This design was run with modified .lib files in place of the original ASAP7 PDK's. Gate delays, capacitances and power were changed (see the excerpt below), so these are not the results of the original ASAP7. The PDK's .lef, .gds and wire RC files are unchanged.

`config.mk`:
```
export PLATFORM = asap7
export DESIGN_NAME = fetch_unit_flat
export DESIGN_NICKNAME = d
export VERILOG_FILES = /design/src/rtl/fetch_unit_pkg.sv /design/src/rtl/fetch_unit_if.sv /design/src/rtl/fetch_skid_buf.sv /design/src/rtl/fetch_unit.sv /design/src/flat_wrapper.sv
export SDC_FILE = /design/constraint.sdc
export NUM_CORES = 1
export LEC_CHECK = 0
export CAP_MARGIN = 5
export CORE_MARGIN = 1.2
export CORE_UTILIZATION = 35
export CORNER = TC
export DETAILED_ROUTE_END_ITERATION = 12
export DONT_BUFFER_PORTS = 1
export PLACE_DENSITY = 0.49
export SYNTH_ARGS = -nofsm -noshare
export SYNTH_HDL_FRONTEND = slang
export SYNTH_HIERARCHICAL = 1
export SYNTH_MINIMUM_KEEP_SIZE = 0
export SYNTH_SLANG_ARGS = --single-unit
export TC_NLDM_LIB_FILES = /design/modified/asap7sc7p5t_AO_RVT_TT_nldm_211120.lib /design/modified/asap7sc7p5t_INVBUF_RVT_TT_nldm_220122.lib /design/modified/asap7sc7p5t_OA_RVT_TT_nldm_211120.lib /design/modified/asap7sc7p5t_SIMPLE_RVT_TT_nldm_211120.lib /design/modified/asap7sc7p5t_SEQ_RVT_TT_nldm_220123.lib
```
`constraint.sdc`:
```
# times in ps, capacitances in fF
create_clock -name clk -period 449 [get_ports clk]
set_input_delay 0 -clock clk [delete_from_list [all_inputs] [get_ports clk]]
set_output_delay 0 -clock clk [all_outputs]
set_load 1 [all_outputs]
```
`src/rtl/fetch_unit_pkg.sv`:
```
// Shared pipeline definitions for the fetch stage: redirect codes, fetch states, NOP word.
package fetch_unit_pkg;

  localparam logic [1:0] JB_NONE   = 2'b00;
  localparam logic [1:0] JB_BRANCH = 2'b01;
  localparam logic [1:0] JB_JUMP   = 2'b10;

  localparam logic [31:0] NOP_INSTR = 32'h0000_0000;

  typedef enum logic {REQ, WAIT} fetch_state_e;

  // Redirect targets are forced onto a word boundary.
  function automatic logic [31:0] align_word(logic [31:0] a);
    return a & ~32'h0000_0003;
  endfunction

endpackage

```
`src/rtl/fetch_unit_if.sv`:
```
// Instruction-memory request/response bus: valid/ready request, in-order rvalid response.
interface fetch_unit_if;
  logic        req;
  logic [31:0] addr;
  logic        ready;
  logic        rvalid;
  logic [31:0] rdata;

  modport master (output req, addr, input ready, rvalid, rdata);
  modport slave  (input req, addr, output ready, rvalid, rdata);
endinterface

```
`src/rtl/fetch_skid_buf.sv`:
```
// One-entry holding register for a fetched word (and its PC+4) that arrived during a stall.
module fetch_skid_buf (
  input  logic        clk,
  input  logic        reset,
  input  logic        load,
  input  logic        drain,
  input  logic        clear,
  input  logic [31:0] load_instr,
  input  logic [31:0] load_pc4,
  output logic        valid,
  output logic [31:0] instr,
  output logic [31:0] pc4
);

  always_ff @(posedge clk or posedge reset) begin
    if (reset) begin
      valid <= 1'b0;
      instr <= 32'h0;
      pc4   <= 32'h0;
    end else if (clear) begin
      valid <= 1'b0;
    end else if (load) begin
      valid <= 1'b1;
      instr <= load_instr;
      pc4   <= load_pc4;
    end else if (drain) begin
      valid <= 1'b0;
    end
  end

endmodule

```
`src/rtl/fetch_unit.sv`:
```
// Instruction-fetch stage: PC, single-outstanding imem request FSM, kill flag and IF/ID register.
//   state | meaning
//   REQ   | request imem at pc (held off while the skid buffer is full)
//   WAIT  | one request outstanding, waiting for rvalid
module fetch_unit #(
  parameter logic [31:0] RESET_PC  = 32'h0000_0000,
  parameter logic [31:0] NOP_INSTR = fetch_unit_pkg::NOP_INSTR
) (
  input  logic         clk,
  input  logic         reset,
  input  logic         stall,
  input  logic [1:0]   jb_flag,
  input  logic [31:0]  branch_addr,
  input  logic [31:0]  jump_addr,
  fetch_unit_if.master imem,
  output logic [31:0]  if_id_instr,
  output logic [31:0]  if_id_pc4,
  output logic         if_id_valid
);
  import fetch_unit_pkg::*;

  fetch_state_e state, state_nxt;
  logic [31:0]  pc, fetch_pc4, target, buf_instr, buf_pc4;
  logic         kill, redirect, accept, rsp, deliver, buf_valid;

  assign redirect  = (jb_flag != JB_NONE) && !stall;
  assign target    = align_word((jb_flag == JB_BRANCH) ? branch_addr : jump_addr);
  assign accept    = imem.req && imem.ready;
  assign rsp       = (state == WAIT) && imem.rvalid;
  assign deliver   = rsp && !kill && !redirect;
  assign imem.addr = pc;

  always_comb begin
    state_nxt = state;
    imem.req  = 1'b0;
    unique case (state)
      REQ: begin
        imem.req = !buf_valid && !reset;
        if (!buf_valid && !reset && imem.ready) state_nxt = WAIT;
      end
      WAIT: if (imem.rvalid) state_nxt = REQ;
    endcase
  end

  always_ff @(posedge clk or posedge reset) begin
    if (reset) state <= REQ;
    else       state <= state_nxt;
  end

  always_ff @(posedge clk or posedge reset) begin
    if (reset) begin
      pc        <= RESET_PC;
      fetch_pc4 <= 32'h0;
    end else begin
      if (redirect)    pc <= target;
      else if (accept) pc <= pc + 32'd4;
      if (accept) fetch_pc4 <= pc + 32'd4;
    end
  end

  // A response landing this cycle is already dropped by the redirect, so nothing is left to kill.
  always_ff @(posedge clk or posedge reset) begin
    if (reset)                                    kill <= 1'b0;
    else if (rsp)                                 kill <= 1'b0;
    else if (redirect && (state == WAIT || accept)) kill <= 1'b1;
  end

  fetch_skid_buf u_skid (
    .clk        (clk),
    .reset      (reset),
    .load       (deliver && stall),
    .drain      (!stall),
    .clear      (redirect),
    .load_instr (imem.rdata),
    .load_pc4   (fetch_pc4),
    .valid      (buf_valid),
    .instr      (buf_instr),
    .pc4        (buf_pc4)
  );

  always_ff @(posedge clk or posedge reset) begin
    if (reset) begin
      if_id_instr <= NOP_INSTR;
      if_id_pc4   <= 32'h0;
      if_id_valid <= 1'b0;
    end else if (!stall) begin
      if (redirect) begin
        if_id_valid <= 1'b0;
        if_id_instr <= NOP_INSTR;
      end else if (buf_valid) begin
        if_id_valid <= 1'b1;
        if_id_instr <= buf_instr;
        if_id_pc4   <= buf_pc4;
      end else if (deliver) begin
        if_id_valid <= 1'b1;
        if_id_instr <= imem.rdata;
        if_id_pc4   <= fetch_pc4;
      end else begin
        if_id_valid <= 1'b0;
        if_id_instr <= NOP_INSTR;
      end
    end
  end

endmodule

```
`src/flat_wrapper.sv`:
```
// flat-port wrapper written by rule: the top's interface ports become plain ports
module fetch_unit_flat import fetch_unit_pkg::*;
#(
  parameter logic [31:0] RESET_PC  = 32'h0000_0000,
  parameter logic [31:0] NOP_INSTR = fetch_unit_pkg::NOP_INSTR
)
  (clk, reset, stall, jb_flag, branch_addr, jump_addr, if_id_instr, if_id_pc4, if_id_valid, imem_req, imem_addr, imem_ready, imem_rvalid, imem_rdata);
  fetch_unit_if imem_i ();
  input  logic clk;
  input  logic reset;
  input  logic stall;
  input  logic [1:0] jb_flag;
  input  logic [31:0] branch_addr;
  input  logic [31:0] jump_addr;
  output logic [31:0] if_id_instr;
  output logic [31:0] if_id_pc4;
  output logic if_id_valid;
  output wire logic [$bits(imem_i.req)-1:0] imem_req;
  output wire logic [$bits(imem_i.addr)-1:0] imem_addr;
  input wire logic [$bits(imem_i.ready)-1:0] imem_ready;
  input wire logic [$bits(imem_i.rvalid)-1:0] imem_rvalid;
  input wire logic [$bits(imem_i.rdata)-1:0] imem_rdata;
  assign imem_req = imem_i.req;
  assign imem_addr = imem_i.addr;
  assign imem_i.ready = imem_ready;
  assign imem_i.rvalid = imem_rvalid;
  assign imem_i.rdata = imem_rdata;
  fetch_unit #(.RESET_PC(RESET_PC), .NOP_INSTR(NOP_INSTR)) u_core (.clk(clk), .reset(reset), .stall(stall), .jb_flag(jb_flag), .branch_addr(branch_addr), .jump_addr(jump_addr), .imem(imem_i), .if_id_instr(if_id_instr), .if_id_pc4(if_id_pc4), .if_id_valid(if_id_valid));
endmodule
```
`asap7_excerpts/config.mk`:
```
# Excerpt of asap7/config.mk
# A value set with ?= is a default, which the design's own settings replace.
export DONT_USE_CELLS          = *x1p*_ASAP7* *xp*_ASAP7*
export DONT_USE_CELLS          += SDF* ICG*
export MIN_ROUTING_LAYER       ?= M2
export MIN_CLK_ROUTING_LAYER   ?= M4
export MAX_ROUTING_LAYER       ?= M7
```
`asap7_excerpts/tech.lef`:
```
# Excerpt of asap7/lef/asap7_tech_1x_201209.lef
LAYER M1
  TYPE ROUTING ;
  DIRECTION VERTICAL ;
  PITCH 0.036 ;
  WIDTH 0.018 ;
END M1
LAYER M2
  TYPE ROUTING ;
  DIRECTION HORIZONTAL ;
  WIDTH 0.018 ;
  PITCH 0.045 0.036 ;
END M2
LAYER M3
  TYPE ROUTING ;
  DIRECTION VERTICAL ;
  PITCH 0.036 ;
  WIDTH 0.018 ;
END M3
LAYER M4
  TYPE ROUTING ;
  DIRECTION HORIZONTAL ;
  PITCH 0.048 ;
  WIDTH 0.024 ;
END M4
LAYER M5
  TYPE ROUTING ;
  DIRECTION VERTICAL ;
  PITCH 0.048 ;
  WIDTH 0.024 ;
END M5
LAYER M6
  TYPE ROUTING ;
  DIRECTION HORIZONTAL ;
  PITCH 0.064 ;
  WIDTH 0.032 ;
END M6
LAYER M7
  TYPE ROUTING ;
  DIRECTION VERTICAL ;
  PITCH 0.064 ;
  WIDTH 0.032 ;
  TYPE ROUTING ;
  DIRECTION VERTICAL ;
END M7
# Excerpt of asap7/lef/asap7sc7p5t_28_R_1x_220121a.lef
SITE asap7sc7p5t
  CLASS CORE ;
  SIZE 0.054 BY 0.270 ;
END asap7sc7p5t
```
`asap7_excerpts/setRC.tcl`:
```
# Excerpt of asap7/setRC.tcl
# kohm/um and fF/um, for estimates until the routed wires are extracted.
set_layer_rc -layer M2 -resistance 4.62311E-02 -capacitance 1.84542E-01
set_layer_rc -layer M3 -resistance 3.63251E-02 -capacitance 1.53955E-01
set_layer_rc -layer M4 -resistance 2.03083E-02 -capacitance 1.89434E-01
set_layer_rc -layer M5 -resistance 1.93005E-02 -capacitance 1.71593E-01
set_layer_rc -layer M6 -resistance 1.18619E-02 -capacitance 1.76146E-01
set_layer_rc -layer M7 -resistance 1.25311E-02 -capacitance 1.47030E-01
set_wire_rc -signal -resistance 3.23151E-02 -capacitance 1.73323E-01
set_wire_rc -clock -resistance 5.13971E-02 -capacitance 1.44549E-01
```
`asap7_excerpts/modified/cells.lib`:
```
/* Modified .lib (not the original ASAP7 values) */
/* Excerpt of the modified library that the flow read. Cells: for some kinds of gate, the type with
   the most instances after synthesis of run 1. It also covers part of the worst setup path after
   synthesis of run 1. Some of that path's arcs have their delay table, with only the index points
   near the path's slews and loads. Where several tables fit an arc's edges, the slowest sets its
   delay; tables that set no delay on this path are left out. Further tables are examples, with
   their first few index points only. All files have the units and conditions of the first. Other
   cells, attributes and tables are omitted. */
/* /design/modified/asap7sc7p5t_AO_RVT_TT_nldm_211120.lib (modified) */
library (asap7sc7p5t_AO_RVT_TT_nldm_211120) {
  delay_model : table_lookup;
  capacitive_load_unit (1,ff);
  leakage_power_unit : "1pW";
  time_unit : "1ps";
  voltage_unit : "1V";
  nom_voltage : 0.7;
  lu_table_template (delay_template_7x7_x1) {
    variable_1 : input_net_transition;
    variable_2 : total_output_net_capacitance;
  }
  power_lut_template (power_template_7x7_x1) {
    variable_1 : input_transition_time;
    variable_2 : total_output_net_capacitance;
  }
  cell (AO22x1_ASAP7_75t_R) {
    area : 0.13122;
    leakage_power () {
      value : 60.3213;
    }
    pin (Y) {
      direction : output;
      function : "(A1 * A2) + (B1 * B2)";
      internal_power () {
        related_pin : "B2";
        when : "(!A1 * !A2 * B1)";
        rise_power (power_template_7x7_x1) {
          index_1 ("5, 10");
          index_2 ("0.72, 1.44, 2.88");
          values ( \
            "0.120349, 0.125281, 0.129949", \
            "0.117067, 0.121496, 0.126268" \
          );
        }
      }
    }
    pin (A1) {
      direction : input;
      capacitance : 0.49647;
      rise_capacitance : 0.49647;
      fall_capacitance : 0.495739;
    }
    pin (A2) {
      direction : input;
      capacitance : 0.543406;
      rise_capacitance : 0.537664;
      fall_capacitance : 0.543406;
    }
    pin (B1) {
      direction : input;
      capacitance : 0.52792;
      rise_capacitance : 0.52792;
      fall_capacitance : 0.520813;
    }
    pin (B2) {
      direction : input;
      capacitance : 0.563178;
      rise_capacitance : 0.563178;
      fall_capacitance : 0.562908;
    }
  }
  cell (AO32x1_ASAP7_75t_R) {
    area : 0.11664;
    pin (Y) {
      direction : output;
      function : "(A1 * A2 * A3) + (B1 * B2)";
      timing () {
        related_pin : "A3";
        timing_sense : positive_unate;
        timing_type : combinational;
        when : "(A1 * A2 * B1 * !B2)";
        cell_rise (delay_template_7x7_x1) {
          index_1 ("5, 10");
          index_2 ("0.72, 1.44, 2.88");
          values ( \
            "11.7397, 13.6599, 16.9705", \
            "12.2581, 14.1771, 17.4878" \
          );
        }
      }
    }
    pin (A1) {
      direction : input;
      capacitance : 0.668191;
      rise_capacitance : 0.66302;
      fall_capacitance : 0.668191;
    }
    pin (A2) {
      direction : input;
      capacitance : 0.55444;
      rise_capacitance : 0.55444;
      fall_capacitance : 0.549532;
    }
    pin (A3) {
      direction : input;
      capacitance : 0.618885;
      rise_capacitance : 0.618885;
      fall_capacitance : 0.613198;
    }
    pin (B1) {
      direction : input;
      capacitance : 0.589258;
      rise_capacitance : 0.589258;
      fall_capacitance : 0.589239;
    }
    pin (B2) {
      direction : input;
      capacitance : 0.533507;
      rise_capacitance : 0.533507;
      fall_capacitance : 0.52598;
    }
  }
}
/* /design/modified/asap7sc7p5t_INVBUF_RVT_TT_nldm_220122.lib (modified) */
library (asap7sc7p5t_INVBUF_RVT_TT_nldm_211120) {
  lu_table_template (delay_template_7x7_x1) {
    variable_1 : input_net_transition;
    variable_2 : total_output_net_capacitance;
  }
  cell (BUFx2_ASAP7_75t_R) {
    area : 0.0729;
    leakage_power () {
      value : 96.8625;
    }
    pin (Y) {
      direction : output;
      function : "A";
      timing () {
        related_pin : "A";
        timing_sense : positive_unate;
        timing_type : combinational;
        cell_rise (delay_template_7x7_x1) {
          index_1 ("10, 20, 40, 80");
          index_2 ("5.76, 11.52, 23.04");
          values ( \
            "26.3942, 37.0962, 58.3279", \
            "29.3276, 40.0271, 61.3027", \
            "34.5243, 45.2695, 66.4905", \
            "41.492, 52.2949, 73.5661" \
          );
        }
      }
    }
    pin (A) {
      direction : input;
      capacitance : 0.528936;
      rise_capacitance : 0.528936;
      fall_capacitance : 0.528888;
    }
  }
  cell (INVx1_ASAP7_75t_R) {
    area : 0.04374;
    leakage_power () {
      value : 32.7416;
    }
    pin (Y) {
      direction : output;
      function : "!A";
      timing () {
        related_pin : "A";
        timing_sense : negative_unate;
        timing_type : combinational;
        cell_rise (delay_template_7x7_x1) {
          index_1 ("5, 10");
          index_2 ("23.04, 46.08");
          values ( \
            "66.5596, 130.089", \
            "67.7418, 131.268" \
          );
        }
      }
    }
    pin (A) {
      direction : input;
      capacitance : 0.898896;
      rise_capacitance : 0.898896;
      fall_capacitance : 0.898488;
    }
  }
}
/* /design/modified/asap7sc7p5t_OA_RVT_TT_nldm_211120.lib (modified) */
library (asap7sc7p5t_OA_RVT_TT_nldm_211120) {
  lu_table_template (delay_template_7x7_x1) {
    variable_1 : input_net_transition;
    variable_2 : total_output_net_capacitance;
  }
  power_lut_template (power_template_7x7_x1) {
    variable_1 : input_transition_time;
    variable_2 : total_output_net_capacitance;
  }
  cell (OA21x2_ASAP7_75t_R) {
    area : 0.10206;
    leakage_power () {
      value : 92.4674;
    }
    pin (Y) {
      direction : output;
      function : "(A1 * B) + (A2 * B)";
      timing () {
        related_pin : "A2";
        timing_sense : positive_unate;
        timing_type : combinational;
        cell_rise (delay_template_7x7_x1) {
          index_1 ("20, 40, 80");
          index_2 ("1.44, 2.88");
          values ( \
            "17.557, 20.1522", \
            "21.3205, 23.9513", \
            "26.2653, 28.9161" \
          );
        }
      }
      internal_power () {
        related_pin : "B";
        when : "(!A1 * A2)";
        rise_power (power_template_7x7_x1) {
          index_1 ("5, 10");
          index_2 ("1.44, 2.88, 5.76");
          values ( \
            "0.219689, 0.230305, 0.241076", \
            "0.215005, 0.225302, 0.236348" \
          );
        }
      }
    }
    pin (A1) {
      direction : input;
      capacitance : 0.538043;
      rise_capacitance : 0.530731;
      fall_capacitance : 0.538043;
    }
    pin (A2) {
      direction : input;
      capacitance : 0.567344;
      rise_capacitance : 0.566406;
      fall_capacitance : 0.567344;
    }
    pin (B) {
      direction : input;
      capacitance : 0.555474;
      rise_capacitance : 0.555474;
      fall_capacitance : 0.548158;
    }
  }
}
/* /design/modified/asap7sc7p5t_SIMPLE_RVT_TT_nldm_211120.lib (modified) */
library (asap7sc7p5t_SIMPLE_RVT_TT_nldm_211120) {
  lu_table_template (delay_template_7x7_x1) {
    variable_1 : input_net_transition;
    variable_2 : total_output_net_capacitance;
  }
  cell (AND2x2_ASAP7_75t_R) {
    area : 0.08748;
    leakage_power () {
      value : 101.854;
    }
    pin (Y) {
      direction : output;
      function : "(A * B)";
    }
    pin (A) {
      direction : input;
      capacitance : 0.671823;
      rise_capacitance : 0.671823;
      fall_capacitance : 0.653443;
    }
    pin (B) {
      direction : input;
      capacitance : 0.731588;
      rise_capacitance : 0.731175;
      fall_capacitance : 0.731588;
    }
  }
  cell (AND4x1_ASAP7_75t_R) {
    area : 0.10206;
    pin (Y) {
      direction : output;
      function : "(A * B * C * D)";
      timing () {
        related_pin : "C";
        timing_sense : positive_unate;
        timing_type : combinational;
        cell_rise (delay_template_7x7_x1) {
          index_1 ("160, 320");
          index_2 ("0.72, 1.44");
          values ( \
            "31.3566, 34.2878", \
            "38.3264, 41.5407" \
          );
        }
      }
    }
    pin (A) {
      direction : input;
      capacitance : 0.826522;
      rise_capacitance : 0.824914;
      fall_capacitance : 0.826522;
    }
    pin (B) {
      direction : input;
      capacitance : 0.768004;
      rise_capacitance : 0.768004;
      fall_capacitance : 0.752225;
    }
    pin (C) {
      direction : input;
      capacitance : 0.763533;
      rise_capacitance : 0.763533;
      fall_capacitance : 0.745165;
    }
    pin (D) {
      direction : input;
      capacitance : 0.789213;
      rise_capacitance : 0.789213;
      fall_capacitance : 0.771175;
    }
  }
  cell (NAND2x1_ASAP7_75t_R) {
    area : 0.08748;
    leakage_power () {
      value : 74.8131;
    }
    pin (Y) {
      direction : output;
      function : "(!A) + (!B)";
      timing () {
        related_pin : "A";
        timing_sense : negative_unate;
        timing_type : combinational;
        cell_rise (delay_template_7x7_x1) {
          index_1 ("5, 10");
          index_2 ("0.72, 1.44");
          values ( \
            "6.4338, 8.27161", \
            "7.49735, 9.39548" \
          );
        }
      }
    }
    pin (A) {
      direction : input;
      capacitance : 1.39616;
      rise_capacitance : 1.39616;
      fall_capacitance : 1.3451;
    }
    pin (B) {
      direction : input;
      capacitance : 1.39637;
      rise_capacitance : 1.39427;
      fall_capacitance : 1.39637;
    }
  }
  cell (NOR2x1_ASAP7_75t_R) {
    area : 0.08748;
    leakage_power () {
      value : 72.2153;
    }
    pin (Y) {
      direction : output;
      function : "(!A * !B)";
      timing () {
        related_pin : "A";
        timing_sense : negative_unate;
        timing_type : combinational;
        cell_rise (delay_template_7x7_x1) {
          index_1 ("5, 10");
          index_2 ("0.72, 1.44, 2.88");
          values ( \
            "5.7926, 7.54369, 10.9934", \
            "6.73104, 8.49596, 11.9636" \
          );
        }
      }
    }
    pin (A) {
      direction : input;
      capacitance : 1.04141;
      rise_capacitance : 1.00229;
      fall_capacitance : 1.04141;
    }
    pin (B) {
      direction : input;
      capacitance : 1.05787;
      rise_capacitance : 1.05787;
      fall_capacitance : 1.0553;
    }
  }
  cell (OR3x1_ASAP7_75t_R) {
    area : 0.08748;
    leakage_power () {
      value : 67.1748;
    }
    pin (Y) {
      direction : output;
      function : "(A) + (B) + (C)";
      timing () {
        related_pin : "A";
        timing_sense : positive_unate;
        timing_type : combinational;
        cell_rise (delay_template_7x7_x1) {
          index_1 ("5, 10, 20");
          index_2 ("0.72, 1.44");
          values ( \
            "9.57938, 11.7828", \
            "10.7859, 12.9851", \
            "12.8559, 15.0605" \
          );
        }
      }
    }
    pin (A) {
      direction : input;
      capacitance : 0.768962;
      rise_capacitance : 0.768962;
      fall_capacitance : 0.766236;
    }
    pin (B) {
      direction : input;
      capacitance : 0.718981;
      rise_capacitance : 0.704266;
      fall_capacitance : 0.718981;
    }
    pin (C) {
      direction : input;
      capacitance : 0.719352;
      rise_capacitance : 0.703265;
      fall_capacitance : 0.719352;
    }
  }
  cell (TIEHIx1_ASAP7_75t_R) {
    area : 0.04374;
    leakage_power () {
      value : 0.464721;
    }
    pin (H) {
      direction : output;
      function : "1";
    }
  }
  cell (XNOR2x2_ASAP7_75t_R) {
    area : 0.16038;
    leakage_power () {
      value : 139.557;
    }
    pin (Y) {
      direction : output;
      function : "(A * B) + (!A * !B)";
      timing () {
        related_pin : "A";
        timing_sense : positive_unate;
        timing_type : combinational;
        when : "B";
        cell_rise (delay_template_7x7_x1) {
          index_1 ("5, 10");
          index_2 ("1.44, 2.88, 5.76");
          values ( \
            "20.78, 24.287, 30.3094", \
            "21.8756, 25.3821, 31.4058" \
          );
        }
      }
    }
    pin (A) {
      direction : input;
      capacitance : 1.37144;
      rise_capacitance : 1.36543;
      fall_capacitance : 1.37144;
    }
    pin (B) {
      direction : input;
      capacitance : 1.32589;
      rise_capacitance : 1.32589;
      fall_capacitance : 1.17844;
    }
  }
}
/* /design/modified/asap7sc7p5t_SEQ_RVT_TT_nldm_220123.lib (modified) */
library (asap7sc7p5t_SEQ_RVT_TT_nldm_220123) {
  lu_table_template (delay_template_7x7) {
    variable_1 : input_net_transition;
    variable_2 : total_output_net_capacitance;
  }
  power_lut_template (passive_power_template_7x1) {
    variable_1 : input_transition_time;
  }
  cell (DFFASRHQNx1_ASAP7_75t_R) {
    area : 0.37908;
    leakage_power () {
      value : 242.386;
    }
    pin (QN) {
      direction : output;
      function : "IQN";
      timing () {
        related_pin : "CLK";
        timing_sense : non_unate;
        timing_type : rising_edge;
        cell_rise (delay_template_7x7) {
          index_1 ("5, 10, 20");
          index_2 ("0.72, 1.44");
          values ( \
            "41.5417, 45.7428", \
            "42.9387, 47.1384", \
            "45.6565, 49.8703" \
          );
        }
      }
    }
    pin (CLK) {
      direction : input;
      capacitance : 0.472157;
      rise_capacitance : 0.472157;
      fall_capacitance : 0.470318;
      internal_power () {
        when : "(!D * !RESETN * !SETN * !QN)";
        rise_power (passive_power_template_7x1) {
          index_1 ("5, 10, 20");
          values ( \
            "0.213611, 0.211286, 0.207382" \
          );
        }
      }
    }
    pin (D) {
      direction : input;
      capacitance : 0.572913;
      rise_capacitance : 0.572913;
      fall_capacitance : 0.56993;
    }
    pin (RESETN) {
      direction : input;
      capacitance : 0.754586;
      rise_capacitance : 0.754586;
      fall_capacitance : 0.75207;
    }
    pin (SETN) {
      direction : input;
      capacitance : 1.10104;
      rise_capacitance : 1.09878;
      fall_capacitance : 1.10104;
    }
    ff (IQN,IQNN) {
      clear : "!SETN";
      clocked_on : "CLK";
      next_state : "!D";
      preset : "!RESETN";
    }
  }
}
```
(results with the modified .lib)
* Cells and area after synthesis of run 1, for the excerpt's cell types
** Cells by type
- INVx1 :: count 199, area of all instances 8.704 sq um
- DFFASRHQNx1 :: count 192, area of all instances 72.783 sq um
- OA21x2 :: count 97, area of all instances 9.900 sq um
- OR3x1 :: count 85, area of all instances 7.436 sq um
- AO22x1 :: count 84, area of all instances 11.022 sq um
- BUFx2 :: count 56, area of all instances 4.082 sq um
- NAND2x1 :: count 38, area of all instances 3.324 sq um
- AND2x2 :: count 29, area of all instances 2.537 sq um
- XNOR2x2 :: count 15, area of all instances 2.406 sq um
- NOR2x1 :: count 6, area of all instances 0.525 sq um
- AO32x1 :: count 3, area of all instances 0.350 sq um
- TIEHIx1 :: count 2, area of all instances 0.087 sq um
- AND4x1 :: count 1, area of all instances 0.102 sq um
- types not in the excerpt (22) :: count 215, area of all instances 25.194 sq um
- total :: count 1022, area of all instances 148.454 sq um

* Worst setup path after synthesis of run 1, arc by arc
OpenSTA, ideal clock, no wires.
** Launch
- Path type :: input to register
- Arrival at the input port :: 0.0 ps
** Arc by arc
- INVx1 :: arc A to Y, transitions fall to rise, input transition 0.0 ps, fanout 129, load capacitance 97.36 fF, arc delay 270.3 ps, arrival at the output 270.3 ps
- AND4x1 :: arc C to Y, transitions rise to rise, input transition 593.8 ps, fanout 1, load capacitance 0.53 fF, arc delay 49.3 ps, arrival at the output 319.6 ps
- BUFx2 :: arc A to Y, transitions rise to rise, input transition 15.2 ps, fanout 9, load capacitance 6.39 fF, arc delay 29.1 ps, arrival at the output 348.7 ps
- BUFx2 :: arc A to Y, transitions rise to rise, input transition 29.4 ps, fanout 10, load capacitance 7.14 fF, arc delay 34.4 ps, arrival at the output 383.1 ps
- OA21x2 :: arc A2 to Y, transitions rise to rise, input transition 32.6 ps, fanout 1, load capacitance 0.62 fF, arc delay 18.4 ps, arrival at the output 401.5 ps
- AO32x1 :: arc A3 to Y, transitions rise to rise, input transition 6.4 ps, fanout 1, load capacitance 0.57 fF, arc delay 11.5 ps, arrival at the output 413.0 ps
** End of the path
- Data arrival time :: 413.0 ps
- Required time :: 434.1 ps
- Slack :: 21.1 ps

(results with the modified .lib)
==> impl_metrics.xml, run 1 <==
<?xml version="1.0" encoding="UTF-8"?>
<metrics>
  <group name="outcome">
    <metric name="result_of_the_run" unit="">complete, no violations</metric>
  </group>
  <group name="grt">
    <metric name="global_route_wire_length_before_repair" unit="mm">5.55</metric>
    <metric name="use_m2" unit="">0.194</metric>
    <metric name="grt.total_usage" unit="">0.0817</metric>
    <metric name="grtUsagem4" unit="">0.0312</metric>
    <metric name="m3_usage" unit="">0.156</metric>
    <metric name="grt_pass1_vias" unit="">10200</metric>
    <metric name="grt_remaining_overflow" unit="">0</metric>
    <metric name="globalRoute.busiestLayer" unit="">M2</metric>
    <metric name="grt_start_max_net_pins" unit="">129</metric>
  </group>
  <group name="sta">
    <metric name="setup-tns-final" unit="ps">0</metric>
    <metric name="finClkSkew" unit="ps">5.40</metric>
    <metric name="setup_viol" unit="">0</metric>
    <metric name="period_minus_slack" unit="ps">359</metric>
    <metric name="worst_hold_slack" unit="ps">2.09</metric>
    <metric name="relSlewSlack" unit="">0.226</metric>
    <metric name="max_freq" unit="MHz">2790</metric>
    <metric name="maxSlewViolCount" unit="">0</metric>
    <metric name="post-route-period-util" unit="">0.799</metric>
    <metric name="unrepaired_setup_endpoints_after_global_routing" unit="">false</metric>
    <metric name="max_slew.worst_pin.slew" unit="ps">248</metric>
    <metric name="finalHoldViolations" unit="">0</metric>
  </group>
  <group name="floorplan">
    <metric name="pin_count" unit="">201</metric>
    <metric name="die_area" unit="um^2">529</metric>
    <metric name="dieWidth" unit="um">23.0</metric>
    <metric name="starting_density" unit="">0.357</metric>
    <metric name="die_height" unit="um">23.0</metric>
    <metric name="floorplan.core_area" unit="um^2">416</metric>
    <metric name="floorplan.rows" unit="">75</metric>
  </group>
  <group name="final_layout">
    <metric name="final_cell_mix" unit="">498 x BUFx2_ASAP7_75t_R, 198 x INVx1_ASAP7_75t_R, 192 x DFFASRHQNx1_ASAP7_75t_R, 192 x TIEHIx1_ASAP7_75t_R, 97 x OA21x2_ASAP7_75t_R</metric>
    <metric name="postLayoutCellArea" unit="um^2">197</metric>
    <metric name="fin_util" unit="">0.473</metric>
    <metric name="fin_nets" unit="">1759</metric>
    <metric name="final_layout_size_suffix_gt1_frac" unit="">0.435</metric>
    <metric name="syn_to_final_growth" unit="%">32.4</metric>
    <metric name="layout.cells.most_common" unit="">BUFx2_ASAP7_75t_R</metric>
    <metric name="n_fill_cell" unit="">2158</metric>
    <metric name="n_antenna_cell" unit="">0</metric>
  </group>
  <group name="clock_tree">
    <metric name="clockBufferDepth" unit="">2</metric>
    <metric name="tritoncts" unit="">done</metric>
    <metric name="ctsRootBufferMaster" unit="">BUFx4_ASAP7_75t_R</metric>
    <metric name="tritoncts_num_sinks" unit="">192</metric>
    <metric name="htreeDepth" unit="">4</metric>
    <metric name="tritoncts.num_buffers" unit="">17</metric>
    <metric name="clk_pin_slew_worst_paths" unit="ps">17</metric>
    <metric name="clock_latency" unit="ps">81</metric>
    <metric name="cts_repair_resize_count" unit="">0</metric>
  </group>
  <group name="setup_path">
    <metric name="critical-path-slowest-cell" unit="">DFFASRHQNx1_ASAP7_75t_R</metric>
    <metric name="delay_of_the_slowest_cell_on_the_worst_path" unit="ps">70</metric>
    <metric name="path_max_fanout" unit="">30</metric>
    <metric name="crit_path_cell_trace" unit="">OR5x1 &gt; OR4x1 &gt; BUFx3 &gt; OR4x2 &gt; OAI21x1 &gt; AO32x1 &gt; BUFx2 &gt; BUFx2 &gt; BUFx2</metric>
    <metric name="data_arrival_at_the_endpoint_of_the_critical_path" unit="ps">424</metric>
    <metric name="critPathRequiredTime" unit="ps">514</metric>
    <metric name="setup.worst_path.class" unit="">flip-flop to flip-flop</metric>
    <metric name="critical-path-top-cell-by-count" unit="">BUFx2_ASAP7_75t_R</metric>
    <metric name="critPathCaptureType" unit="">flip-flop</metric>
    <metric name="critPathLaunchType" unit="">flip-flop</metric>
  </group>
  <group name="drt">
    <metric name="vias_per_cell" unit="">6.55</metric>
    <metric name="route.final.wire_length" unit="mm">3.83</metric>
    <metric name="num_vias" unit="">11900</metric>
    <metric name="detailedRoute.firstPassIterationCount" unit="">4</metric>
    <metric name="wl_per_cell" unit="um">2.10</metric>
    <metric name="drt_iter0_drc" unit="">363</metric>
    <metric name="drc_errors" unit="">0</metric>
    <metric name="routedLengthm2" unit="mm">1.54</metric>
    <metric name="antenna_left" unit="">0</metric>
    <metric name="detailroute.wirelength.m3" unit="mm">1.83</metric>
    <metric name="m4_length" unit="um">352</metric>
  </group>
  <group name="synthesis">
    <metric name="synth_seq_area_share" unit="">0.490</metric>
    <metric name="post_synth_instance_area" unit="um^2">148</metric>
    <metric name="synth.avg_cell_area" unit="um^2">0.145</metric>
    <metric name="synth_cell_type_count" unit="">35</metric>
    <metric name="yosys_register_bits" unit="">192</metric>
    <metric name="ys_warn_count" unit="">34</metric>
    <metric name="netlist_instances" unit="">1022</metric>
  </group>
  <group name="placement">
    <metric name="detailed_place.area" unit="um^2">155</metric>
    <metric name="gp_routability_congestion" unit="">0.539</metric>
    <metric name="place_hpwl" unit="mm">2.22</metric>
    <metric name="io_buffer_count" unit="">0</metric>
  </group>
  <group name="pwr">
    <metric name="pwrdens" unit="nW/um^2">7980</metric>
    <metric name="power.sequential.fraction" unit="">0.420</metric>
    <metric name="p_sw" unit="uW">575</metric>
    <metric name="comb_power_share" unit="">0.359</metric>
    <metric name="power.ir.vdd_worst" unit="mV">3.15</metric>
    <metric name="power.share.clock" unit="">0.220</metric>
    <metric name="intPower" unit="uW">994</metric>
    <metric name="leakage" unit="uW">0.0986</metric>
    <metric name="switching_share_of_power" unit="">0.367</metric>
  </group>
  <group name="worst_hold_path">
    <metric name="min-delay-path-class" unit="">primary input to asynchronous set/reset pin</metric>
  </group>
  <group name="flow_run">
    <metric name="maxCapViolations" unit="">0</metric>
  </group>
</metrics>
[sequential cells by signal, indices dropped and copies added, names as in the netlist]
name,count
u_core/fetch_pc4,30
u_core/if_id_pc4,32
u_core/if_id_instr,32
u_core/state,1
u_core/u_skid/pc4,32
u_core/u_skid/valid,1
u_core/imem.addr,30
u_core/kill,1
u_core/u_skid/instr,32
u_core/if_id_valid,1
[path summary, 6_finish.rpt]
check / start / endpoint / slack (ps) / depth (start not counted)
max: u_core/imem.addr[3]$_DFFE_PP0P_ / u_core/imem.addr[29]$_DFFE_PP0P_ / 90 / 9
min: reset / u_core/u_skid/pc4[8]$_DFFE_PP0P_ / 2 / 3
max reg2reg: u_core/imem.addr[3]$_DFFE_PP0P_ / u_core/imem.addr[29]$_DFFE_PP0P_ / 90 / 9
min reg2reg: u_core/if_id_pc4[19]$_DFFE_PP0P_ / u_core/if_id_pc4[19]$_DFFE_PP0P_ / 45 / 1
max in group asynchronous: reset / u_core/if_id_instr[20]$_DFFE_PP0N_ / 362 / 5
min in group clk: imem_ready / u_core/fetch_pc4[21]$_DFFE_PP0P_ / 7 / 4
[critical path, delay by kind of cell, from the launching register on]
kind                   cells  cell delay, ps
AND/OR/NAND/NOR            3             148
buffers and inverters      4              82
AO/OA/AOI/OAI              2              27
flip-flops                 1              70
[layer usage]
| metal | share of wire | up-vias |
|---|---|---|
| M2 | 0.40 | 6750 |
| M4 | 0.092 | 92 |
| M3 | 0.48 | 607 |
| M5 | 0.026 | 0 |
| M6 | 0 | 0 |
| M7 | 0 | - |
| M1 | - | 4461 |
[power by group through the flow]
stage	sequential [uW]	clock, uW	combinational [uW]
2_1_floorplan	649	0	435
3_3_place_gp	668	0	461
3_5_place_dp	670	0	463
4_1_cts	661	352	520
5_1_grt	670	370	598
6_report	660	346	564
[through the flow]
| step | setup slack (ps) | cells | power [uW] |
|---|---|---|---|
| 3_3_place_gp | 134 | 1292 | 1130 |
| 2_1_floorplan | 21.1 | 1215 | 1080 |
| 3_5_place_dp | 133 | 1292 | 1130 |
| 4_1_cts | 114 | 1591 | 1530 |
| 5_1_grt | 80.9 | 1819 | 1640 |
| 6_report | 90.2 | 1819 | 1570 |
[synth_stat cells, drive strengths merged]
cell type	instances	area, um^2
AO31	3	0.700
AO32	3	0.350
OR3	86	7.54
OAI22	1	0.146
TIELO	1	0.0437
AND4	1	0.102
AO21	28	2.45
NOR3	1	0.160
NOR2	6	0.525
AND2	29	2.54
AOI22	1	0.146
OA21	97	9.90
OA211	33	3.85
BUF	82	7.03
INV	200	8.78
AOI21	34	3.97
AOI211	1	0.175
TIEHI	2	0.0875
NAND2	38	3.32
OR4	15	1.55
OAI21	18	2.10
OR5	4	0.467
AO221	17	2.48
XNOR2	29	4.86
AO22	84	11.0
OR2	9	0.787
AND3	7	0.612
DFFASRHQN	192	72.8
[logic make-up after synthesis]
logic type / synth area share
XOR/XNOR: 0.0327
buffers and inverters: 0.106
flip-flops: 0.490
AND/OR/NAND/NOR: 0.119
AO/OA/AOI/OAI: 0.251
other: 0.000884
[area by class of cell]
cell class	count	area [um^2]	area share
Sequential cell	192	72.8	0.370
Tie cell	196	8.57	0.0436
Inverter	200	8.85	0.0450
Clock inverter	7	0.408	0.00208
Clock buffer	25	4.84	0.0246
Tap cell	150	4.37	0.0222
Multi-Input combinational cell	545	59.7	0.304
Timing Repair Buffer	504	37.0	0.188
[repair_timing]
action                    CTS  global route
hold buffers              267           228
hold endpoints to repair  340           294
setup buffers               0             0
No activity file was read; power rests on OpenSTA's default activity.
==> run 2, diff against run 1 <==
==> constraint.sdc (replaced) <==
# times in ps, capacitances in fF
create_clock -name clk -period 370 [get_ports clk]
set_input_delay 0 -clock clk [delete_from_list [all_inputs] [get_ports clk]]
set_output_delay 0 -clock clk [all_outputs]
set_load 1 [all_outputs]
(results with the modified .lib)
==> impl_metrics.xml, run 2 (synthesis results as in run 1) <==
<?xml version="1.0" encoding="UTF-8"?>
<metrics>
  <group name="final_layout">
    <metric name="final_cell_mix" unit="">490 x BUFx2_ASAP7_75t_R, 200 x INVx1_ASAP7_75t_R, 192 x DFFASRHQNx1_ASAP7_75t_R, 192 x TIEHIx1_ASAP7_75t_R, 97 x OA21x2_ASAP7_75t_R</metric>
    <metric name="fin_nets" unit="">1760</metric>
    <metric name="syn_to_final_growth" unit="%">32.4</metric>
    <metric name="n_antenna_cell" unit="">0</metric>
    <metric name="layout.cells.most_common" unit="">BUFx2_ASAP7_75t_R</metric>
    <metric name="fin_util" unit="">0.473</metric>
    <metric name="final_layout_size_suffix_gt1_frac" unit="">0.433</metric>
    <metric name="n_fill_cell" unit="">2102</metric>
  </group>
  <group name="sta">
    <metric name="post-route-period-util" unit="">0.898</metric>
    <metric name="worst_hold_slack" unit="ps">5.62</metric>
    <metric name="relSlewSlack" unit="">0.293</metric>
    <metric name="max_slew.worst_pin.slew" unit="ps">226</metric>
    <metric name="finalHoldViolations" unit="">0</metric>
    <metric name="setup_viol" unit="">0</metric>
    <metric name="setup-tns-final" unit="ps">0</metric>
    <metric name="finClkSkew" unit="ps">5.69</metric>
    <metric name="maxSlewViolCount" unit="">0</metric>
    <metric name="period_minus_slack" unit="ps">332</metric>
    <metric name="unrepaired_setup_endpoints_after_global_routing" unit="">false</metric>
    <metric name="max_freq" unit="MHz">3010</metric>
  </group>
  <group name="flow_run">
    <metric name="maxCapViolations" unit="">0</metric>
  </group>
  <group name="grt">
    <metric name="global_route_wire_length_before_repair" unit="mm">5.48</metric>
    <metric name="grt_pass1_vias" unit="">10000</metric>
    <metric name="grt_remaining_overflow" unit="">0</metric>
    <metric name="grt.total_usage" unit="">0.0809</metric>
    <metric name="grt_start_max_net_pins" unit="">97</metric>
  </group>
  <group name="setup_path">
    <metric name="crit_path_cell_trace" unit="">OR5x1 &gt; OR4x1 &gt; BUFx3 &gt; OR3x1 &gt; XNOR2x1 &gt; OA21x2 &gt; BUFx2 &gt; BUFx2</metric>
    <metric name="critPathLaunchType" unit="">flip-flop</metric>
    <metric name="reg_to_reg_slack_setup" unit="ps">38</metric>
    <metric name="critical-path-slowest-cell" unit="">DFFASRHQNx1_ASAP7_75t_R</metric>
    <metric name="data_arrival_at_the_endpoint_of_the_critical_path" unit="ps">407</metric>
    <metric name="critical-path-top-delay-family" unit="">simple AND/OR/NAND/NOR gates</metric>
    <metric name="critical-path-top-cell-by-count" unit="">BUFx2_ASAP7_75t_R</metric>
    <metric name="delay_of_the_slowest_cell_on_the_worst_path" unit="ps">70</metric>
    <metric name="critPathRequiredTime" unit="ps">445</metric>
    <metric name="critPathCaptureType" unit="">flip-flop</metric>
    <metric name="setup.worst_path.class" unit="">flip-flop to flip-flop</metric>
    <metric name="path_max_fanout" unit="">13</metric>
    <metric name="worst-path-buf-inv" unit="">3</metric>
  </group>
  <group name="pwr">
    <metric name="intPower" unit="uW">1190</metric>
    <metric name="comb_power_share" unit="">0.363</metric>
    <metric name="power.ir.vdd_worst" unit="mV">2.84</metric>
    <metric name="switching_share_of_power" unit="">0.368</metric>
    <metric name="power.share.clock" unit="">0.212</metric>
    <metric name="power.sequential.fraction" unit="">0.425</metric>
    <metric name="pwrdens" unit="nW/um^2">9590</metric>
    <metric name="p_sw" unit="uW">694</metric>
    <metric name="leakage" unit="uW">0.0988</metric>
  </group>
  <group name="clock_tree">
    <metric name="cts_repair_resize_count" unit="">0</metric>
    <metric name="clock_latency" unit="ps">81</metric>
    <metric name="post-cts-setup-buffer-count" unit="">0</metric>
    <metric name="tritoncts" unit="">done</metric>
    <metric name="tritoncts_num_sinks" unit="">192</metric>
    <metric name="clk_pin_slew_worst_paths" unit="ps">18</metric>
    <metric name="clockBufferDepth" unit="">2</metric>
    <metric name="htreeDepth" unit="">4</metric>
    <metric name="tritoncts.num_buffers" unit="">17</metric>
    <metric name="hold_buffers" unit="">268</metric>
    <metric name="ctsRootBufferMaster" unit="">BUFx4_ASAP7_75t_R</metric>
  </group>
  <group name="outcome">
    <metric name="result_of_the_run" unit="">complete, no violations</metric>
  </group>
  <group name="placement">
    <metric name="gp_routability_congestion" unit="">0.536</metric>
    <metric name="place_hpwl" unit="mm">2.27</metric>
    <metric name="io_buffer_count" unit="">0</metric>
  </group>
  <group name="drt">
    <metric name="drc_errors" unit="">0</metric>
    <metric name="drt_iter0_drc" unit="">230</metric>
    <metric name="antenna_left" unit="">0</metric>
    <metric name="route.final.wire_length" unit="mm">3.79</metric>
    <metric name="detailroute.wirelength.m3" unit="mm">1.84</metric>
    <metric name="num_vias" unit="">11700</metric>
    <metric name="detailedRoute.firstPassIterationCount" unit="">4</metric>
    <metric name="routedLengthm2" unit="mm">1.52</metric>
    <metric name="wl_per_cell" unit="um">2.08</metric>
    <metric name="m4_length" unit="um">334</metric>
    <metric name="highest-signal-layer" unit="">M7</metric>
    <metric name="vias_per_cell" unit="">6.44</metric>
  </group>
  <group name="worst_hold_path">
    <metric name="min-delay-path-class" unit="">primary input to flip-flop</metric>
  </group>
  <group name="floorplan">
    <metric name="die_height" unit="um">23.0</metric>
    <metric name="die_area" unit="um^2">529</metric>
    <metric name="floorplan.core_area" unit="um^2">416</metric>
    <metric name="pin_count" unit="">201</metric>
    <metric name="starting_density" unit="">0.357</metric>
    <metric name="dieWidth" unit="um">23.0</metric>
    <metric name="floorplan.rows" unit="">75</metric>
  </group>
</metrics>
## run 2: tightest hold or removal path, cell delays in order
cell and delay [ps]:
BUFx2_ASAP7_75t_R 12, BUFx2_ASAP7_75t_R 14, BUFx2_ASAP7_75t_R 14, BUFx2_ASAP7_75t_R 15
BUFx2_ASAP7_75t_R 19, AOI22x1_ASAP7_75t_R 5, BUFx2_ASAP7_75t_R 16
## run 2: worst paths after layout
kind	from	endpoint	depth (start not counted)
min in group asynchronous	reset	u_core/u_skid/pc4[30]$_DFFE_PP0P_	4
max in group asynchronous	reset	u_core/if_id_instr[21]$_DFFE_PP0N_	6
min reg2reg	u_core/if_id_pc4[10]$_DFFE_PP0P_	u_core/if_id_pc4[10]$_DFFE_PP0P_	1
min	imem_rvalid	u_core/kill$_DFFE_PP0P_	7
max	u_core/imem.addr[3]$_DFFE_PP0P_	u_core/imem.addr[24]$_DFFE_PP0P_	8
max reg2reg	u_core/imem.addr[3]$_DFFE_PP0P_	u_core/imem.addr[24]$_DFFE_PP0P_	8
## run 2: metrics by stage
step / total power, uW / cells / setup WS [ps] / cell area [um^2]
after global routing: 1970 / 1818 / 30.5 / 196
after CTS: 1840 / 1596 / 55.3 / 180
after global placement: 1370 / 1298 / 77.6 / 156
after detailed placement: 1380 / 1298 / 76.6 / 156
after floorplan: 1310 / 1215 / 90.0 / 157
final: 1880 / 1818 / 37.8 / 196
## run 2: metal layers
metal | up-vias | track usage
M1 | 4463 | -
M5 | 2 | 0.0201
M4 | 98 | 0.0332
M6 | 2 | 0
M7 | - | 0
M2 | 6577 | 0.181
M3 | 574 | 0.162
## run 2: area by class of cell
type	instances	area [um^2]	share of cell area
flip-flops and latches	192	72.8	0.370
multi-input cells	545	59.7	0.304
repair buffers	505	37.3	0.190
inverters	200	8.85	0.0450
tie cells	196	8.57	0.0436
well taps	150	4.37	0.0223
clock buffers	19	4.24	0.0216
clock inverters	11	0.598	0.00304
## run 2: power groups by stage
stage	clock network (uW)	logic, uW	registers [uW]
floorplan	0	528	786
global placement	0	559	811
detailed placement	0	562	814
CTS	411	630	803
global route	429	726	812
finish	400	685	800
==> run 3, diff against run 2 <==
--- a/config.mk
+++ b/config.mk
@@ -5,6 +5,7 @@
 export SDC_FILE = /design/constraint.sdc
 export NUM_CORES = 1
 export LEC_CHECK = 0
+export ABC_AREA = 1
 export CAP_MARGIN = 5
 export CORE_MARGIN = 1.2
 export CORE_UTILIZATION = 35
(results with the modified .lib)
==> impl_metrics.xml, run 3 <==
<?xml version="1.0" encoding="UTF-8"?>
<metrics>
  <group name="outcome">
    <metric name="result_of_the_run" unit="">complete, no violations</metric>
  </group>
  <group name="floorplan">
    <metric name="die_area" unit="um^2">600</metric>
    <metric name="dieWidth" unit="um">24.5</metric>
    <metric name="pin_count" unit="">201</metric>
    <metric name="floorplan.core_area" unit="um^2">482</metric>
    <metric name="die_height" unit="um">24.5</metric>
    <metric name="floorplan.rows" unit="">81</metric>
    <metric name="starting_density" unit="">0.354</metric>
  </group>
  <group name="pwr">
    <metric name="power.sequential.fraction" unit="">0.349</metric>
    <metric name="power.share.clock" unit="">0.250</metric>
    <metric name="p_sw" unit="uW">889</metric>
    <metric name="intPower" unit="uW">1260</metric>
    <metric name="power.ir.vdd_worst" unit="mV">5.84</metric>
    <metric name="comb_power_share" unit="">0.402</metric>
    <metric name="pwrdens" unit="nW/um^2">9760</metric>
    <metric name="switching_share_of_power" unit="">0.413</metric>
    <metric name="leakage" unit="uW">0.108</metric>
  </group>
  <group name="sta">
    <metric name="layout_setup_ws" unit="ps">68.2</metric>
    <metric name="unrepaired_setup_endpoints_after_global_routing" unit="">false</metric>
    <metric name="setup-tns-final" unit="ps">0</metric>
    <metric name="period_minus_slack" unit="ps">302</metric>
    <metric name="post-route-period-util" unit="">0.816</metric>
    <metric name="finClkSkew" unit="ps">6.45</metric>
    <metric name="max_freq" unit="MHz">3310</metric>
    <metric name="setup_viol" unit="">0</metric>
    <metric name="relSlewSlack" unit="">0.280</metric>
    <metric name="finalHoldViolations" unit="">0</metric>
    <metric name="maxSlewViolCount" unit="">0</metric>
    <metric name="max_slew.worst_pin.slew" unit="ps">230</metric>
  </group>
  <group name="grt">
    <metric name="grt_remaining_overflow" unit="">0</metric>
    <metric name="global_route_wire_length_before_repair" unit="mm">6.49</metric>
    <metric name="grt_start_max_net_pins" unit="">76</metric>
    <metric name="grt_pass1_vias" unit="">11400</metric>
    <metric name="grt.total_usage" unit="">0.0884</metric>
  </group>
  <group name="synthesis">
    <metric name="synth.avg_cell_area" unit="um^2">0.142</metric>
    <metric name="ys_async_sr_fraction" unit="">1.00</metric>
    <metric name="synth.top_cells.by_area" unit="">DFFASRHQNx1_ASAP7_75t_R 43%, NOR2x1_ASAP7_75t_R 8.1%, AOI21x1_ASAP7_75t_R 6.9%, NOR3x1_ASAP7_75t_R 6.0%, AO21x1_ASAP7_75t_R 5.3%</metric>
    <metric name="yosys.area_share.xor_xnor" unit="">0.00282</metric>
    <metric name="synth_seq_area_share" unit="">0.426</metric>
    <metric name="synth_adder_area_share" unit="">0</metric>
    <metric name="synth-simple-area-share" unit="">0.196</metric>
    <metric name="dominant_combinational_cell_family_by_area_after_synthesis" unit="">compound AO/OA/AOI/OAI gates</metric>
    <metric name="synthTopCellsByCount" unit="">202 x INVx1_ASAP7_75t_R, 192 x DFFASRHQNx1_ASAP7_75t_R, 159 x NOR2x1_ASAP7_75t_R</metric>
    <metric name="ys_warn_count" unit="">34</metric>
    <metric name="post_synth_top_area_cell" unit="">DFFASRHQNx1_ASAP7_75t_R</metric>
    <metric name="netlist_instances" unit="">1200</metric>
    <metric name="post_synth_instance_area" unit="um^2">171</metric>
    <metric name="most_instantiated_flip_flop_cell_in_the_synthesis_netlist" unit="">DFFASRHQNx1_ASAP7_75t_R</metric>
    <metric name="yosys.area.top_type_share" unit="">0.426</metric>
    <metric name="synth.most_common_cell" unit="">INVx1_ASAP7_75t_R</metric>
    <metric name="synth_cell_type_count" unit="">36</metric>
    <metric name="synth_compound_gate_area_share" unit="">0.260</metric>
    <metric name="yosys_register_bits" unit="">192</metric>
  </group>
  <group name="clock_tree">
    <metric name="tritoncts.num_buffers" unit="">17</metric>
    <metric name="clock_latency" unit="ps">76</metric>
    <metric name="ctsRootBufferMaster" unit="">BUFx8_ASAP7_75t_R</metric>
    <metric name="tritoncts" unit="">done</metric>
    <metric name="clk_pin_slew_worst_paths" unit="ps">13</metric>
    <metric name="htreeDepth" unit="">4</metric>
    <metric name="clockBufferDepth" unit="">2</metric>
    <metric name="tritoncts_num_sinks" unit="">192</metric>
    <metric name="cts_repair_resize_count" unit="">0</metric>
  </group>
  <group name="placement">
    <metric name="post_place_worst_slack" unit="ps">117</metric>
    <metric name="gp_routability_congestion" unit="">0.521</metric>
    <metric name="detailed_place.area" unit="um^2">176</metric>
    <metric name="place_hpwl" unit="mm">2.84</metric>
    <metric name="io_buffer_count" unit="">0</metric>
  </group>
  <group name="final_layout">
    <metric name="layout.cells.most_common" unit="">BUFx2_ASAP7_75t_R</metric>
    <metric name="fin_util" unit="">0.458</metric>
    <metric name="fin_nets" unit="">1959</metric>
    <metric name="final_layout_size_suffix_gt1_frac" unit="">0.352</metric>
    <metric name="n_antenna_cell" unit="">0</metric>
    <metric name="n_fill_cell" unit="">2533</metric>
    <metric name="postLayoutCellArea" unit="um^2">221</metric>
    <metric name="final_cell_mix" unit="">517 x BUFx2_ASAP7_75t_R, 199 x INVx1_ASAP7_75t_R, 192 x DFFASRHQNx1_ASAP7_75t_R, 192 x TIEHIx1_ASAP7_75t_R, 159 x NOR2x1_ASAP7_75t_R</metric>
    <metric name="syn_to_final_growth" unit="%">29.2</metric>
  </group>
  <group name="setup_path">
    <metric name="data_arrival_at_the_endpoint_of_the_critical_path" unit="ps">370</metric>
    <metric name="critPathRequiredTime" unit="ps">439</metric>
    <metric name="critPathLaunchType" unit="">flip-flop</metric>
    <metric name="critPathCaptureType" unit="">flip-flop</metric>
    <metric name="path_max_fanout" unit="">28</metric>
    <metric name="setup.worst_path.class" unit="">flip-flop to flip-flop</metric>
  </group>
  <group name="drt">
    <metric name="wl_per_cell" unit="um">2.24</metric>
    <metric name="route.final.wire_length" unit="mm">4.54</metric>
    <metric name="antenna_left" unit="">0</metric>
    <metric name="num_vias" unit="">13100</metric>
    <metric name="vias_per_cell" unit="">6.44</metric>
    <metric name="drc_errors" unit="">0</metric>
    <metric name="detailedRoute.firstPassIterationCount" unit="">4</metric>
    <metric name="drt_iter0_drc" unit="">240</metric>
  </group>
  <group name="worst_hold_path">
    <metric name="min-delay-path-class" unit="">primary input to flip-flop</metric>
  </group>
  <group name="flow_run">
    <metric name="maxCapViolations" unit="">0</metric>
  </group>
</metrics>
-- run 3: cell count changes in the layout (fill, tap and decap cells not counted), sizes merged, moves of 63 or more --
cell / before / now
OR3: 86 / 0
NOR2: 6 / 163
NOR3: 1 / 64
AOI21: 34 / 101
AO21: 28 / 126
OA21: 97 / 2
-- run 3: metrics by stage --
stage               power (uW)  instances  hold WS, ps
global placement          1490       1485         2.12
floorplan                 1430       1393         1.56
detailed placement        1490       1485         2.34
finish                    2150       2030         3.70
global route              2250       2030       0.0379
CTS                       2120       1820        -76.0
-- run 3: timing repair --
| item | 4_1_cts | 5_1_grt |
|---|---|---|
| setup buffers | 0 | 0 |
| hold buffers | 304 | 210 |
| endpoints found under the hold margin | 280 | 237 |
| endpoints found under the setup margin | 0 | 0 |
-- run 3: power by group through the flow --
stage / sequential, uW / clock (uW) / combinational, uW
finish: 750 / 538 / 864
global route: 760 / 570 / 916
CTS: 751 / 548 / 821
detailed placement: 760 / 0 / 731
global placement: 759 / 0 / 727
floorplan: 748 / 0 / 680
-- run 3: cell type report --
type,count,area (um^2),share of cell area
clock buffers,23,6.60,0.0299
clock inverters,8,0.612,0.00278
inverters,209,9.46,0.0429
multi-input cells,709,78.4,0.355
flip-flops and latches,192,72.8,0.330
well taps,162,4.72,0.0214
tie cells,196,8.57,0.0389
repair buffers,531,39.4,0.179
-- run 3: worst paths after layout --
path / cells after the start / startpoint / endpoint / slack (ps)
worst max-delay path: 11 / u_core/u_skid/valid$_DFFE_PP0P_ / u_core/imem.addr[2]$_DFFE_PP0P_ / 68
worst min-delay path: 5 / stall / u_core/u_skid/valid$_DFFE_PP0P_ / 4
worst max register to register: 11 / u_core/u_skid/valid$_DFFE_PP0P_ / u_core/imem.addr[2]$_DFFE_PP0P_ / 68
worst min register to register: 2 / u_core/fetch_pc4[6]$_DFFE_PP0P_ / u_core/if_id_pc4[6]$_DFFE_PP0P_ / 51
max in group asynchronous: 5 / reset / u_core/if_id_instr[8]$_DFFE_PP0N_ / 254
min in group asynchronous: 3 / reset / u_core/u_skid/instr[14]$_DFFE_PP0P_ / 6
-- run 3: cell families (layout without fill, tap and decap cells) --
| kind of cell | after synthesis | count (layout) |
|---|---|---|
| buf+inv | 296 | 771 |
| compound gates | 383 | 383 |
| xor+xnor | 3 | 3 |
| other cells | 3 | 196 |
| flops | 192 | 192 |
| simple gates | 323 | 323 |
-- run 3: worst max-delay path: stages (launching register included) --
cell	delay, ps
DFFASRHQNx1_ASAP7_75t_R	53
INVx1_ASAP7_75t_R	23
NOR2x2_ASAP7_75t_R	12
BUFx2_ASAP7_75t_R	20
AND3x4_ASAP7_75t_R	17
INVx2_ASAP7_75t_R	39
BUFx6f_ASAP7_75t_R	39
OA21x2_ASAP7_75t_R	20
OAI22x1_ASAP7_75t_R	7
BUFx2_ASAP7_75t_R	18
BUFx2_ASAP7_75t_R	16
BUFx2_ASAP7_75t_R	16
-- run 3: routing by layer --
layer / global-route usage / vias up / routed length [um]
M7: 0 / - / 0
M6: 0 / 0 / 0
M5: 0.0259 / 0 / 157
M4: 0.0352 / 119 / 396
M3: 0.173 / 668 / 2200
M2: 0.201 / 7226 / 1780
M1: - / 5051 / -
